$ cat src/rtl/base_sram_pkg.sv
// Shared constants for the SRAM read-port slice: SRAM read latency and return-buffer depth.
package base_sram_pkg;

  localparam int RD_LAT    = 1;
  localparam int BUF_DEPTH = 3;

endpackage

$ cat src/rtl/base_sram_rdbuf.sv
// Return buffer: circular FIFO, pointers wrap modulo depth; head is combinational, one cycle from push to head.
// Never refuses a push; the parent guarantees no push into a full buffer via its occupancy credit.
module base_sram_rdbuf #(
  parameter int width = 8,
  parameter int depth = 3
) (
  input  logic                         clk,
  input  logic                         reset,
  input  logic                         push,
  input  logic [0:width-1]             push_d,
  input  logic                         pop,
  output logic [0:width-1]             head,
  output logic [$clog2(depth+1)-1:0]   count
);
  localparam int PW = (depth > 1) ? $clog2(depth) : 1;

  logic [0:width-1] store [depth];
  logic [PW-1:0]    wptr;
  logic [PW-1:0]    rptr;

  function automatic logic [PW-1:0] bump(input logic [PW-1:0] p);
    return (p == PW'(depth - 1)) ? '0 : p + 1'b1;
  endfunction

  always_ff @(posedge clk) begin
    if (reset) begin
      wptr  <= '0;
      rptr  <= '0;
      count <= '0;
    end else begin
      if (push) wptr <= bump(wptr);
      if (pop)  rptr <= bump(rptr);
      case ({push, pop})
        2'b10:   count <= count + 1'b1;
        2'b01:   count <= count - 1'b1;
        default: count <= count;
      endcase
    end
  end

  // Data storage is deliberately left out of reset.
  always_ff @(posedge clk) begin
    if (push) store[wptr] <= push_d;
  end

  assign head = store[rptr];

endmodule

$ cat src/rtl/base_sram_rdport.sv
// SRAM read port with 3-entry return buffer; 2-cycle request-to-response latency, 1 response/cycle.
// i_r is a registered-state credit (occ < 3): backpressure on o_r stalls acceptance, never loses data.
module base_sram_rdport
  import base_sram_pkg::*;
#(
  parameter int width  = 8,
  parameter int awidth = 4
) (
  input  logic              clk,
  input  logic              reset,
  input  logic              i_v,
  input  logic [0:awidth-1] i_a,
  output logic              i_r,
  output logic              o_re,
  output logic [0:awidth-1] o_ra,
  input  logic [0:width-1]  i_rd,
  output logic              o_v,
  output logic [0:width-1]  o_d,
  input  logic              o_r
);
  localparam int CW = $clog2(BUF_DEPTH + 1);

  logic          inflight;
  logic [CW-1:0] cnt;
  logic [CW:0]   occ;
  logic          pop;

  // Counting the in-flight read reserves its slot before the data arrives.
  assign occ  = {1'b0, cnt} + {{CW{1'b0}}, inflight};
  assign i_r  = ~reset & (occ < (CW+1)'(BUF_DEPTH));
  assign o_re = i_v & i_r;
  assign o_ra = i_a;

  always_ff @(posedge clk) begin
    if (reset) inflight <= 1'b0;
    else       inflight <= o_re;
  end

  assign o_v = ~reset & (cnt != '0);
  assign pop = o_v & o_r;

  base_sram_rdbuf #(
    .width (width),
    .depth (BUF_DEPTH)
  ) u_rdbuf (
    .clk    (clk),
    .reset  (reset),
    .push   (inflight),
    .push_d (i_rd),
    .pop    (pop),
    .head   (o_d),
    .count  (cnt)
  );

endmodule

$ cat config.mk
export PLATFORM = asap7
export DESIGN_NAME = base_sram_rdport
export DESIGN_NICKNAME = d
export VERILOG_FILES = /design/src/rtl/base_sram_pkg.sv /design/src/rtl/base_sram_rdbuf.sv /design/src/rtl/base_sram_rdport.sv
export SDC_FILE = /design/constraint.sdc
export NUM_CORES = 1
export LEC_CHECK = 0
export BUFFER_PORTS_ARGS = -buffer_cell BUFx3_ASAP7_75t_R
export CAP_MARGIN = 20
export CORE_MARGIN = 1.5
export CORE_UTILIZATION = 45
export CORNER = BC
export DETAILED_ROUTE_END_ITERATION = 8
export PLACE_DENSITY_LB_ADDON = 0.2
export SLEW_MARGIN = 40
export SYNTH_ARGS = -nofsm -noshare
export SYNTH_HDL_FRONTEND = slang
export SYNTH_SLANG_ARGS = --single-unit
$ cat constraint.sdc
# times in ps, capacitances in fF
create_clock -name clk -period 180 [get_ports clk]
set_input_delay 0 -clock clk [delete_from_list [all_inputs] [get_ports clk]]
set_output_delay 0 -clock clk [all_outputs]
set_load 1 [all_outputs]
**Yosys cells after proc, flatten, opt, wreduce, memory -nomap -nowiden**

Memory sizes are Yosys's and may differ from the RTL's. A register that Yosys moved wholly into a read port is not among the register bits.
Cells that the tools add are included.

- Register bits: 7
- Memory bits (writable): 24
- Output and inout port bits: 15
- Memories kept: 1

- $add $sub $neg: 5
- Magnitude comparators: 1
- Eq/ne operators: 4
- Multiplexer cells: 7
- Bitwise logic cells: 5
- Reductions and logical operators: 2

Memories:

| memory | depth | bits a word | rd ports | clocked after memory_dff | write ports | line | source |
|---|---|---|---|---|---|---|---|
| u_rdbuf.store | 3 | 8 | 1 | 1 | 1 | base_sram_rdbuf.sv:17 | `logic [0:width-1] store [depth];` |

Operators with widths:

| operator | number |
|---|---|
| two-way mux 2 bit | 4 |
| adder 2 x 1 -> 2 bit, second input constant | 3 |
| equality test 2 bit, second input constant | 3 |
| AND 1 bit | 4 |
| case mux 2 bit (2 select lines) | 1 |
| nonzero test 2 bit | 2 |
| adder 2 x 1 -> 3 bit | 1 |
| < comparator 3 x 2 -> 1 bit, second input constant | 1 |
| equality test 2 x 1 -> 1 bit, second input constant | 1 |
| two-way mux 1 bit | 2 |
| subtractor 2 x 1 -> 2 bit, second input constant | 1 |
| inverter 1 bit | 1 |

**Depth between registers and ports, before layout**

Gate-level depths: netlist of run 1.

- Word-level depth: 5
- Depth in mapped cells: 6
- Depth with buffers taken out: 3

**Hierarchy**

A second synthesis of run 1 with hierarchy kept.

- Cells, all modules: 174
- Area, all modules: 22.395 um^2

By module, submodules not included:

| module | instances | cells an instance | area an instance (um^2) | sequential area each (um^2) |
|---|---|---|---|---|
| base_sram_rdbuf | 1 | 160 | 20.981 | 9.331 |
| base_sram_rdport | 1 | 14 | 1.414 | 0.292 |

**Worst setup path after synthesis of run 1**

No wires, ideal clock.

- Path type: register -> register
- Start: reg u_rdbuf.wptr[0]
- End: reg u_rdbuf.wptr[1]
- Library setup time: 15.1 ps
- Arrival time: 119.9 ps
- Slack: 45.1 ps
- Stages on the path, launching flop included: 7
- Clock period less this slack: 134.9 ps
- Cell sequence: DFFHQNx1 BUFx6f INVx5 BUFx12f AND3x4 BUFx6f OA21x2

- Longest elaborated chain between the ends: 2

Ends and longest elaborated chain:

| element | line | source |
|---|---|---|
| start, declared | base_sram_rdbuf.sv:18 | `logic [PW-1:0] wptr;` |
| start signal, assigned | base_sram_rdbuf.sv:31 | `if (push) wptr <= bump(wptr);` |
| adder 2 x 1 -> 2 bit or equality test 2 bit (tied branches) | base_sram_rdbuf.sv:22 | `return (p == PW'(depth - 1)) ? '0 : p + 1'b1;` |
| two-way mux 2 bit * | base_sram_rdbuf.sv:22 |  |

Mark *: on every way between the ends. The rest lies on a longest branch, timed or not.
A chain may end at the register's enable or synchronous reset.

==> results of run 1 <==
[through the flow]
step                      power, mW  instances  setup WS [ps]  hold WS [ps]
after floorplan               0.559        184           45.1         -5.27
after global placement        0.592        244           38.8        0.0207
after detailed placement      0.594        244           37.2        0.0207
after CTS                     0.744        274           12.1        0.0207
after global routing          0.765        274           6.42        0.0432
final                         0.744        274           12.3        0.0207
[flip-flops by register name, summed over array words and instances, names as in the netlist, named ones only]
name	flops
inflight	1
u_rdbuf.wptr	2
u_rdbuf.rptr	2
u_rdbuf.count	2
u_rdbuf.store	24
[per-layer routing]
metal  vias to the layer above  part of all wire [%]
M2                         896                    40
M1                         698                     -
M5                           0                   6.0
M4                          31                   9.1
M3                          99                    45
M6                           0                     0
M7                           -                     0
[cell type report]
class / count / area, µm²
Multi-Input combinational cell: 102 / 10.4
Fill cell: 263 / 22.9
Tap cell: 52 / 1.52
Sequential cell: 33 / 9.62
Timing Repair Buffer: 49 / 3.97
Inverter: 30 / 1.43
Clock buffer: 8 / 0.583
[final timing paths]
check | slack (ps) | depth (start not counted) | to | from
max | 12 | 5 | o_d[2] | flip-flop
min | 0.02 | 0 | o_ra[3] | i_a[3]
max reg2reg | 27 | 3 | u_rdbuf.wptr[0] | inflight
min reg2reg | 38 | 1 | u_rdbuf.store[0][3] | u_rdbuf.store[0][3]
[power by group through the flow]
stage / clock (mW) / sequential (mW) / combinational, mW
global placement: 0 / 0.398 / 0.194
CTS: 0.150 / 0.388 / 0.207
detailed placement: 0 / 0.399 / 0.196
floorplan: 0 / 0.394 / 0.164
finish: 0.149 / 0.387 / 0.207
global route: 0.159 / 0.390 / 0.216
[placed cells by master (no fill, tap or decap), drive strengths merged]
cell type | netlist | final
AND2 | 4 | 4
AND3 | 4 | 4
AND4 | 10 | 10
AO21 | 18 | 18
AOI21 | 4 | 4
AOI221 | 1 | 1
BUF | 19 | 57
DFFHQN | 33 | 33
INV | 30 | 30
NAND2 | 12 | 12
NOR2 | 1 | 1
OA21 | 19 | 19
OA211 | 9 | 9
OAI21 | 1 | 1
OR2 | 1 | 1
OR3 | 1 | 1
OR4 | 17 | 17
[worst max-delay path, delay by kind of cell (launching register included)]
kind	cells	cell delay, ps
buffers and inverters	2	40
AOI/OAI and AO/OA	2	43
DFF	1	38
and+or+nand+nor	1	8
[cells by family after synthesis]
group,after synthesis,synth area share (%)
flip-flops,33,41.0
AND/OR/NAND/NOR,50,21.3
AO/OA/AOI/OAI,52,22.8
buffers and inverters,49,14.8
==> impl_metrics.csv, run 1 <==
group,metric,value,unit
timing,finClkSkew,2.57,ps
hold_path,hold_path.class,"primary input to output port",
logic_synthesis,synth_most_common_cell,"DFFHQNx1",
placement,port_buffers,22,
power_and_ir_drop,pwr-share-seq,52.1,%
route,drc_errors,0,
timing,grt_setup_unrepaired,"no",
clock_tree,insertion_delay,37,ps
power_and_ir_drop,p_sw,0.200,mW
logic_synthesis,avgSynthCellArea,0.127,µm²
logic_synthesis,synth_cell_types,25,
route,m2_length,184,µm
global_route,track_usage,5.72,%
power_and_ir_drop,switching_share,26.9,%
critical_path,crit_required,180,ps
power_and_ir_drop,comb_power_share,27.9,%
power_and_ir_drop,power_density,27100,nW/µm²
clock_tree,h-tree-depth,2,
finish,final_util,54.5,%
route,routed-via-count,1724,
clock_tree,cts_hold_buf,22,
global_route,use_m3,10.6,%
route,drt_wl_total,463,µm
run_status,status,"finished clean",
die,initial_core_util,46.5,%
logic_synthesis,synth_area_leaders,"DFFHQNx1 41%, OA21x2 8.3%, OR4x1 7.4%",
power_and_ir_drop,ir_drop,4.31,mV
timing,fin_setup_tns,0,ps
route,drt_first_pass_iters,2,
logic_synthesis,synthFlopType,"DFFHQNx1",
critical_path,slowest_delay,38,ps
die,die_area,104,µm²
finish,antenna_cells,0,
power_and_ir_drop,internal_power,0.543,mW
route,wl_m4,42,µm
logic_synthesis,ys_ff_latch,33,
global_route,gr-total-overflow,0,
clock_tree,cts_tree,"done",
power_and_ir_drop,leakagePower,15.9,nW
placement,gp_congestion,0.517,
clock_tree,cts_sinks,33,
die,coreArea,50.4,µm²
timing,relSlewSlack,79.5,%
route,wl_per_cell,1.69,µm
route,first_iter_violations,60,
die,die_h,10.2,µm
logic_synthesis,synthArstFlopShare,0,%
critical_path,end_kind,"output port",
critical_path,cpMostUsedCell,"BUFx3",
timing,min_period,168,ps
timing,drv_slew,0,
power_and_ir_drop,p_clk_share,20.0,%
timing,setup_viol,0,
timing,hold_viol,0,
logic_synthesis,ys_seq_area_share,41.0,%
logic_synthesis,synth_commonest_cells,"33 x DFFHQNx1, 27 x INVx1, 19 x OA21x2",
logic_synthesis,synth-warning-count,1,
placement,hpwlAfterDp,317,µm
critical_path,critPathSlowestCell,"DFFHQNx1",
logic_synthesis,yosys.area.top_type,"DFFHQNx1",
logic_synthesis,synth_fp_nets,200,
logic_synthesis,syn-instance-count,184,
placement,placedInstanceArea,25.3,µm²
timing,min_period_over_period,93.2,%
clock_tree,cts_resized,0,
clock_tree,clockRootBuffer,"BUFx2",
critical_path,cp-start-kind,"flip-flop",
finish,syn2layout_area_growth,17.2,%
finish,fin_nets,237,
global_route,use_m2,12.4,%
critical_path,crit_fanout,16,
global_route,grt_max_degree,18,
die,rows,26,
critical_path,path_cells,"BUFx3 > NAND2x1 > OA211x2 > AO21x1 > BUFx3",
clock_tree,cts_setup_buffers,0,
die,die_x,10.2,µm
critical_path,worstPathArrival,168,ps
global_route,m4_usage,2.39,%
route,routed_via_density,6.29,
logic_synthesis,syn_area,23.4,µm²
die,io_pins,31,
clock_tree,clk_pin_slew,22,ps
timing,worstMarginPinSlew,65.5,ps
clock_tree,cts_buffers,5,
timing,max_freq,5960,MHz
finish,finalInstanceArea,27.5,µm²
finish,drive_gt1_share,42.8,%
flow_run,max_cap_violations,0,
logic_synthesis,yosys.area.top_type_share,41.0,%
global_route,grt.busiest_layer,"M2",
route,route.m3.wl,207,µm
global_route,grt_pass1_vias,1653,
critical_path,crit_type,"flip-flop to output port",
route,antenna_left,0,
global_route,grt_pass1_wl,744,µm
clock_tree,cts_max_path_buffers,2,
Note: power is estimated with default switching activity, not from simulation.
==> inputs of run 2 (changes only) <==
- CTS_BUF_LIST: default -> BUFx16f_ASAP7_75t_R
- HOLD_SLACK_MARGIN: default -> 8.0
==> run 2 against run 1 <==
  * Flip-flop and latch count is the same
  * Highest routed layer unchanged
  * Cell area rose by 5.3%
  * Non-clock buffer count up 4
  * Largest cell class unchanged
  * Clock power grew to 2.5 times the previous value
  * Sequential share of layout area fell by 1.7 points
  * Routed wire length is the same
  * Largest power group unchanged
  * Via count up 0.70%
==> impl_metrics.csv, run 2 (synthesized netlist as in run 1, its figures left out) <==
group,metric,value,unit
finish,seqCellArea,9.62,µm²
critical_path,cpMostUsedCell,"BUFx3",
clock_tree,cts_tree,"done",
timing,max_freq,6320,MHz
route,highest-signal-layer,"M5",
placement,port_buffers,22,
critical_path,crit_required,180,ps
critical_path,critPathSlowestCell,"DFFHQNx1",
global_route,gr-total-overflow,0,
route,m2_length,187,µm
route,routed-via-count,1736,
die,io_pins,31,
finish,final_util,57.3,%
timing,min_period_over_period,87.9,%
route,drt_first_pass_iters,2,
timing,min_period,158,ps
global_route,grt_pass1_vias,1662,
flow_run,max_cap_violations,0,
clock_tree,h-tree-depth,2,
finish,nFillCells,248,
power_and_ir_drop,leakagePower,17.4,nW
finish,regMostFlops,"u_rdbuf.store",
critical_path,slowest_delay,35,ps
critical_path,cp-start-kind,"flip-flop",
die,rows,26,
clock_tree,cts_max_path_buffers,2,
route,wl_per_cell,1.67,µm
placement,gp_congestion,0.517,
power_and_ir_drop,ir_drop,8.20,mV
die,initial_core_util,46.5,%
placement,hpwlAfterDp,317,µm
critical_path,end_kind,"output port",
placement,post-place-ws,37.2,ps
power_and_ir_drop,power_density,33800,nW/µm²
timing,hold_viol,0,
finish,final_cell_mix,"33 x DFFHQNx1, 30 x INVx1, 27 x BUFx3",
timing,drv_slew,0,
clock_tree,cts_sinks,33,
global_route,grt_max_degree,18,
clock_tree,clockRootBuffer,"BUFx16f",
die,die_area,104,µm²
finish,largest_reg_flops,24,
die,die_x,10.2,µm
critical_path,worstPathArrival,158,ps
run_status,status,"finished clean",
timing,relSlewSlack,79.4,%
finish,drive_gt1_share,42.5,%
timing,grt_setup_unrepaired,"no",
finish,fin_nets,241,
route,route.m3.wl,210,µm
critical_path,crit_buf_inv,2,
clock_tree,insertion_delay,31,ps
clock_tree,cts_resized,0,
critical_path,path_cells,"BUFx3 > NAND2x1 > OA211x2 > AO21x1 > BUFx3",
finish,multi_input_area,10.4,µm²
route,drc_errors,0,
route,drt_wl_total,463,µm
clock_tree,cts_buffers,5,
critical_path,critical_path.top_delay_family,"compound AO/OA/AOI/OAI gates",
route,wl_m4,39,µm
timing,worstMarginPinSlew,65.8,ps
finish,layout_commonest_cell,"DFFHQNx1",
clock_tree,clk_pin_slew,7,ps
route,antenna_left,0,
route,first_iter_violations,65,
timing,setup_viol,0,
timing,worst_hold_slack,10.6,ps
die,coreArea,50.4,µm²
finish,antenna_cells,0,
critical_path,crit_type,"flip-flop to output port",
global_route,track_usage,5.77,%
timing,finClkSkew,1.78,ps
timing,fin_setup_tns,0,ps
route,routed_via_density,6.24,
global_route,grt_pass1_wl,746,µm
die,die_h,10.2,µm
hold_path,hold_path.class,"primary input to flip-flop",
critical_path,crit_fanout,16,
finish,syn2layout_area_growth,23.3,%
power_and_ir_drop,p_total,0.977,mW
timing,fin_ws,21.8,ps
## run 2: changes by cell type in the layout (fill, tap and decap cells not counted), sizes merged
cell,previous run,this run
INV,30,33
BUF,57,58
## run 2: what timing repair did
action                                  4_1_cts  5_1_grt
endpoints found under the hold margin        37        0
hold buffers                                 26        0
endpoints found under the setup margin        0        0
setup buffers                                 0        0
## run 2: power breakdown
| group | total, mW | internal [mW] | switching (mW) | leakage [nW] |
|---|---|---|---|---|
| Clock | 0.374 | 0.256 | 0.118 | 1.68 |
| Combinational | 0.210 | 0.123 | 0.0869 | 10.6 |
| Sequential | 0.393 | 0.369 | 0.0243 | 5.18 |
| Total | 0.977 | 0.748 | 0.230 | 17.4 |
## run 2: metrics by stage
stage                     std cells  cell area, µm²
final                           278            28.9
after global routing            278            28.9
after CTS                       278            28.9
after detailed placement        244            25.3
after global placement          244            25.3
after floorplan                 184            23.4
## run 2: worst paths after layout
kind	endpoint	startpoint	slack [ps]	cells after the start
worst max-delay path	o_d[2]	flip-flop	22	5
worst min-delay path	u_rdbuf.rptr[0]	o_r	11	4
worst max register to register	u_rdbuf.wptr[0]	inflight	28	3
worst min register to register	u_rdbuf.store[0][3]	u_rdbuf.store[0][3]	38	1
## run 2: final cells by class
cell class	count	area share, %
inverter	30	4.94
clock buffer	5	5.55
multi-input combinational	102	35.8
timing repair buffer	53	14.7
clock inverter	3	0.454
sequential	33	33.3
tap	52	5.24
## run 2: worst reg2reg max path, stage by stage (launching register included)
cell and delay (ps):
DFFHQNx1 60, OR3x1 53, AOI21x1 14, BUFx2 15
## run 2: per-layer routing
| metal | GRT usage [%] | vias up |
|---|---|---|
| M1 | - | 706 |
| M2 | 12.6 | 903 |
| M3 | 10.9 | 104 |
| M4 | 2.11 | 23 |
| M5 | 2.64 | 0 |
| M6 | 0 | 0 |
| M7 | 0 | - |
==> inputs of run 3 (changes only) <==
- CELL_PAD_IN_SITES_DETAIL_PLACEMENT: default -> 0
- CELL_PAD_IN_SITES_GLOBAL_PLACEMENT: default -> 1
- CORE_MARGIN: 1.5 -> default
- CORE_UTILIZATION: 45 -> 44
- SKIP_LAST_GASP: default -> 1
==> run 3 against run 2 <==
  * Via count grew 1.8%
  * Register-to-register slack gained 4 ps
  * Largest power group unchanged
  * Non-clock buffer count is the same
  * Clock-buffer cell count is the same
  * Critical path type unchanged
  * Clock skew grew 0.23 ps
  * Critical path depth is the same
  * Sequential power is essentially flat
  * Core utilization shrank 0.43 points
  * Combinational power is essentially flat
  * Flip-flop and latch count is the same
==> impl_metrics.csv, run 3 (synthesized netlist as in run 1, its figures left out) <==
group,metric,value,unit
die,coreArea,50.8,µm²
finish,largest_reg_flops,24,
route,first_iter_violations,19,
placement,port_buffers,22,
timing,hold_viol,0,
placement,placedInstanceArea,25.3,µm²
route,wl_per_cell,1.65,µm
global_route,grt_max_degree,18,
clock_tree,cts_setup_buffers,0,
timing,relSlewSlack,79.7,%
clock_tree,cts_sinks,33,
finish,regMostFlops,"u_rdbuf.store",
timing,grt_setup_unrepaired,"no",
route,routed_via_density,6.36,
timing,setup_viol,0,
placement,gp_congestion,0.504,
clock_tree,cts_buffers,5,
route,route.m3.wl,233,µm
finish,final_cell_mix,"33 x DFFHQNx1, 30 x INVx1, 27 x BUFx3",
critical_path,crit_fanout,16,
power_and_ir_drop,ir_drop,9.77,mV
route,m2_length,170,µm
timing,finClkSkew,2.01,ps
clock_tree,cts_resized,0,
die,io_pins,31,
clock_tree,clk_pin_slew,8,ps
run_status,status,"finished clean",
route,routed-via-count,1768,
clock_tree,clockRootBuffer,"BUFx16f",
global_route,track_usage,6.70,%
route,wl_m4,44,µm
route,antenna_left,0,
hold_path,hold_path.class,"primary input to flip-flop",
global_route,grt_pass1_wl,750,µm
die,initial_core_util,46.2,%
power_and_ir_drop,power_density,33800,nW/µm²
finish,layout_commonest_cell,"DFFHQNx1",
flow_run,max_cap_violations,0,
clock_tree,insertion_delay,31,ps
critical_path,cp-start-kind,"flip-flop",
die,rows,26,
power_and_ir_drop,p_total,0.977,mW
clock_tree,h-tree-depth,2,
die,die_area,86.5,µm²
power_and_ir_drop,leakagePower,17.4,nW
finish,final_util,56.9,%
critical_path,crit_required,180,ps
critical_path,worstPathArrival,158,ps
clock_tree,cts_tree,"done",
critical_path,reg2reg_slack,33,ps
timing,drv_slew,0,
clock_tree,cts_hold_buf,26,
finish,nFillCells,282,
finish,fin_nets,241,
timing,max_freq,6330,MHz
timing,worst_hold_slack,10.4,ps
critical_path,end_kind,"output port",
timing,fin_setup_tns,0,ps
die,die_x,9.30,µm
timing,min_period,158,ps
placement,hpwlAfterDp,302,µm
finish,syn2layout_area_growth,23.3,%
finish,drive_gt1_share,42.5,%
finish,finalInstanceArea,28.9,µm²
route,drt_wl_total,459,µm
timing,worstMarginPinSlew,65.0,ps
critical_path,crit_type,"flip-flop to output port",
route,drc_errors,0,
global_route,gr-total-overflow,0,
finish,antenna_cells,0,
route,drt_first_pass_iters,2,
global_route,grt_pass1_vias,1751,
die,die_h,9.30,µm
clock_tree,cts_max_path_buffers,2,
timing,min_period_over_period,87.8,%
## run 3: worst paths after layout
kind | start | to | cells after the start
setup / recovery | flip-flop | o_d[0] | 5
hold / removal | o_r | u_rdbuf.rptr[1] | 4
setup reg to reg | inflight | u_rdbuf.wptr[0] | 3
hold reg to reg | u_rdbuf.store[0][3] | u_rdbuf.store[0][3] | 1
## run 3: routing by layer
metal  track usage [%]  vias to the layer above  part of all wire, %
M6                   0                        0                    0
M3                13.8                      101                   51
M5                1.71                        0                  2.2
M1                   -                      706                    -
M7                   0                        -                    0
M4                3.05                       14                  9.6
M2                14.0                      947                   37
## run 3: final cells by class
| class | instances | area (µm²) | share of cell area (%) |
|---|---|---|---|
| timing repair buffer | 53 | 4.26 | 14.7 |
| clock buffer | 5 | 1.60 | 5.55 |
| tap | 52 | 1.52 | 5.24 |
| clock inverter | 3 | 0.131 | 0.454 |
| multi-input combinational | 102 | 10.4 | 35.8 |
| inverter | 30 | 1.43 | 4.94 |
| sequential | 33 | 9.62 | 33.3 |
## run 3: where the power goes
part           switching [mW]  internal, mW
sequential             0.0245         0.369
combinational          0.0860         0.123
clock                   0.119         0.256
## run 3: critical path, cell delays in order, from the launching register on
cell	delay, ps
DFFHQNx1	35
BUFx3	26
NAND2x1	8
OA211x2	26
AO21x1	16
BUFx3	13
## run 3: metrics by stage
stage / setup slack (ps) / std cells
3_3_place_gp: 38.8 / 244
2_1_floorplan: 45.1 / 184
3_5_place_dp: 36.7 / 244
5_1_grt: 18.6 / 278
6_report: 22.0 / 278
4_1_cts: 21.9 / 278
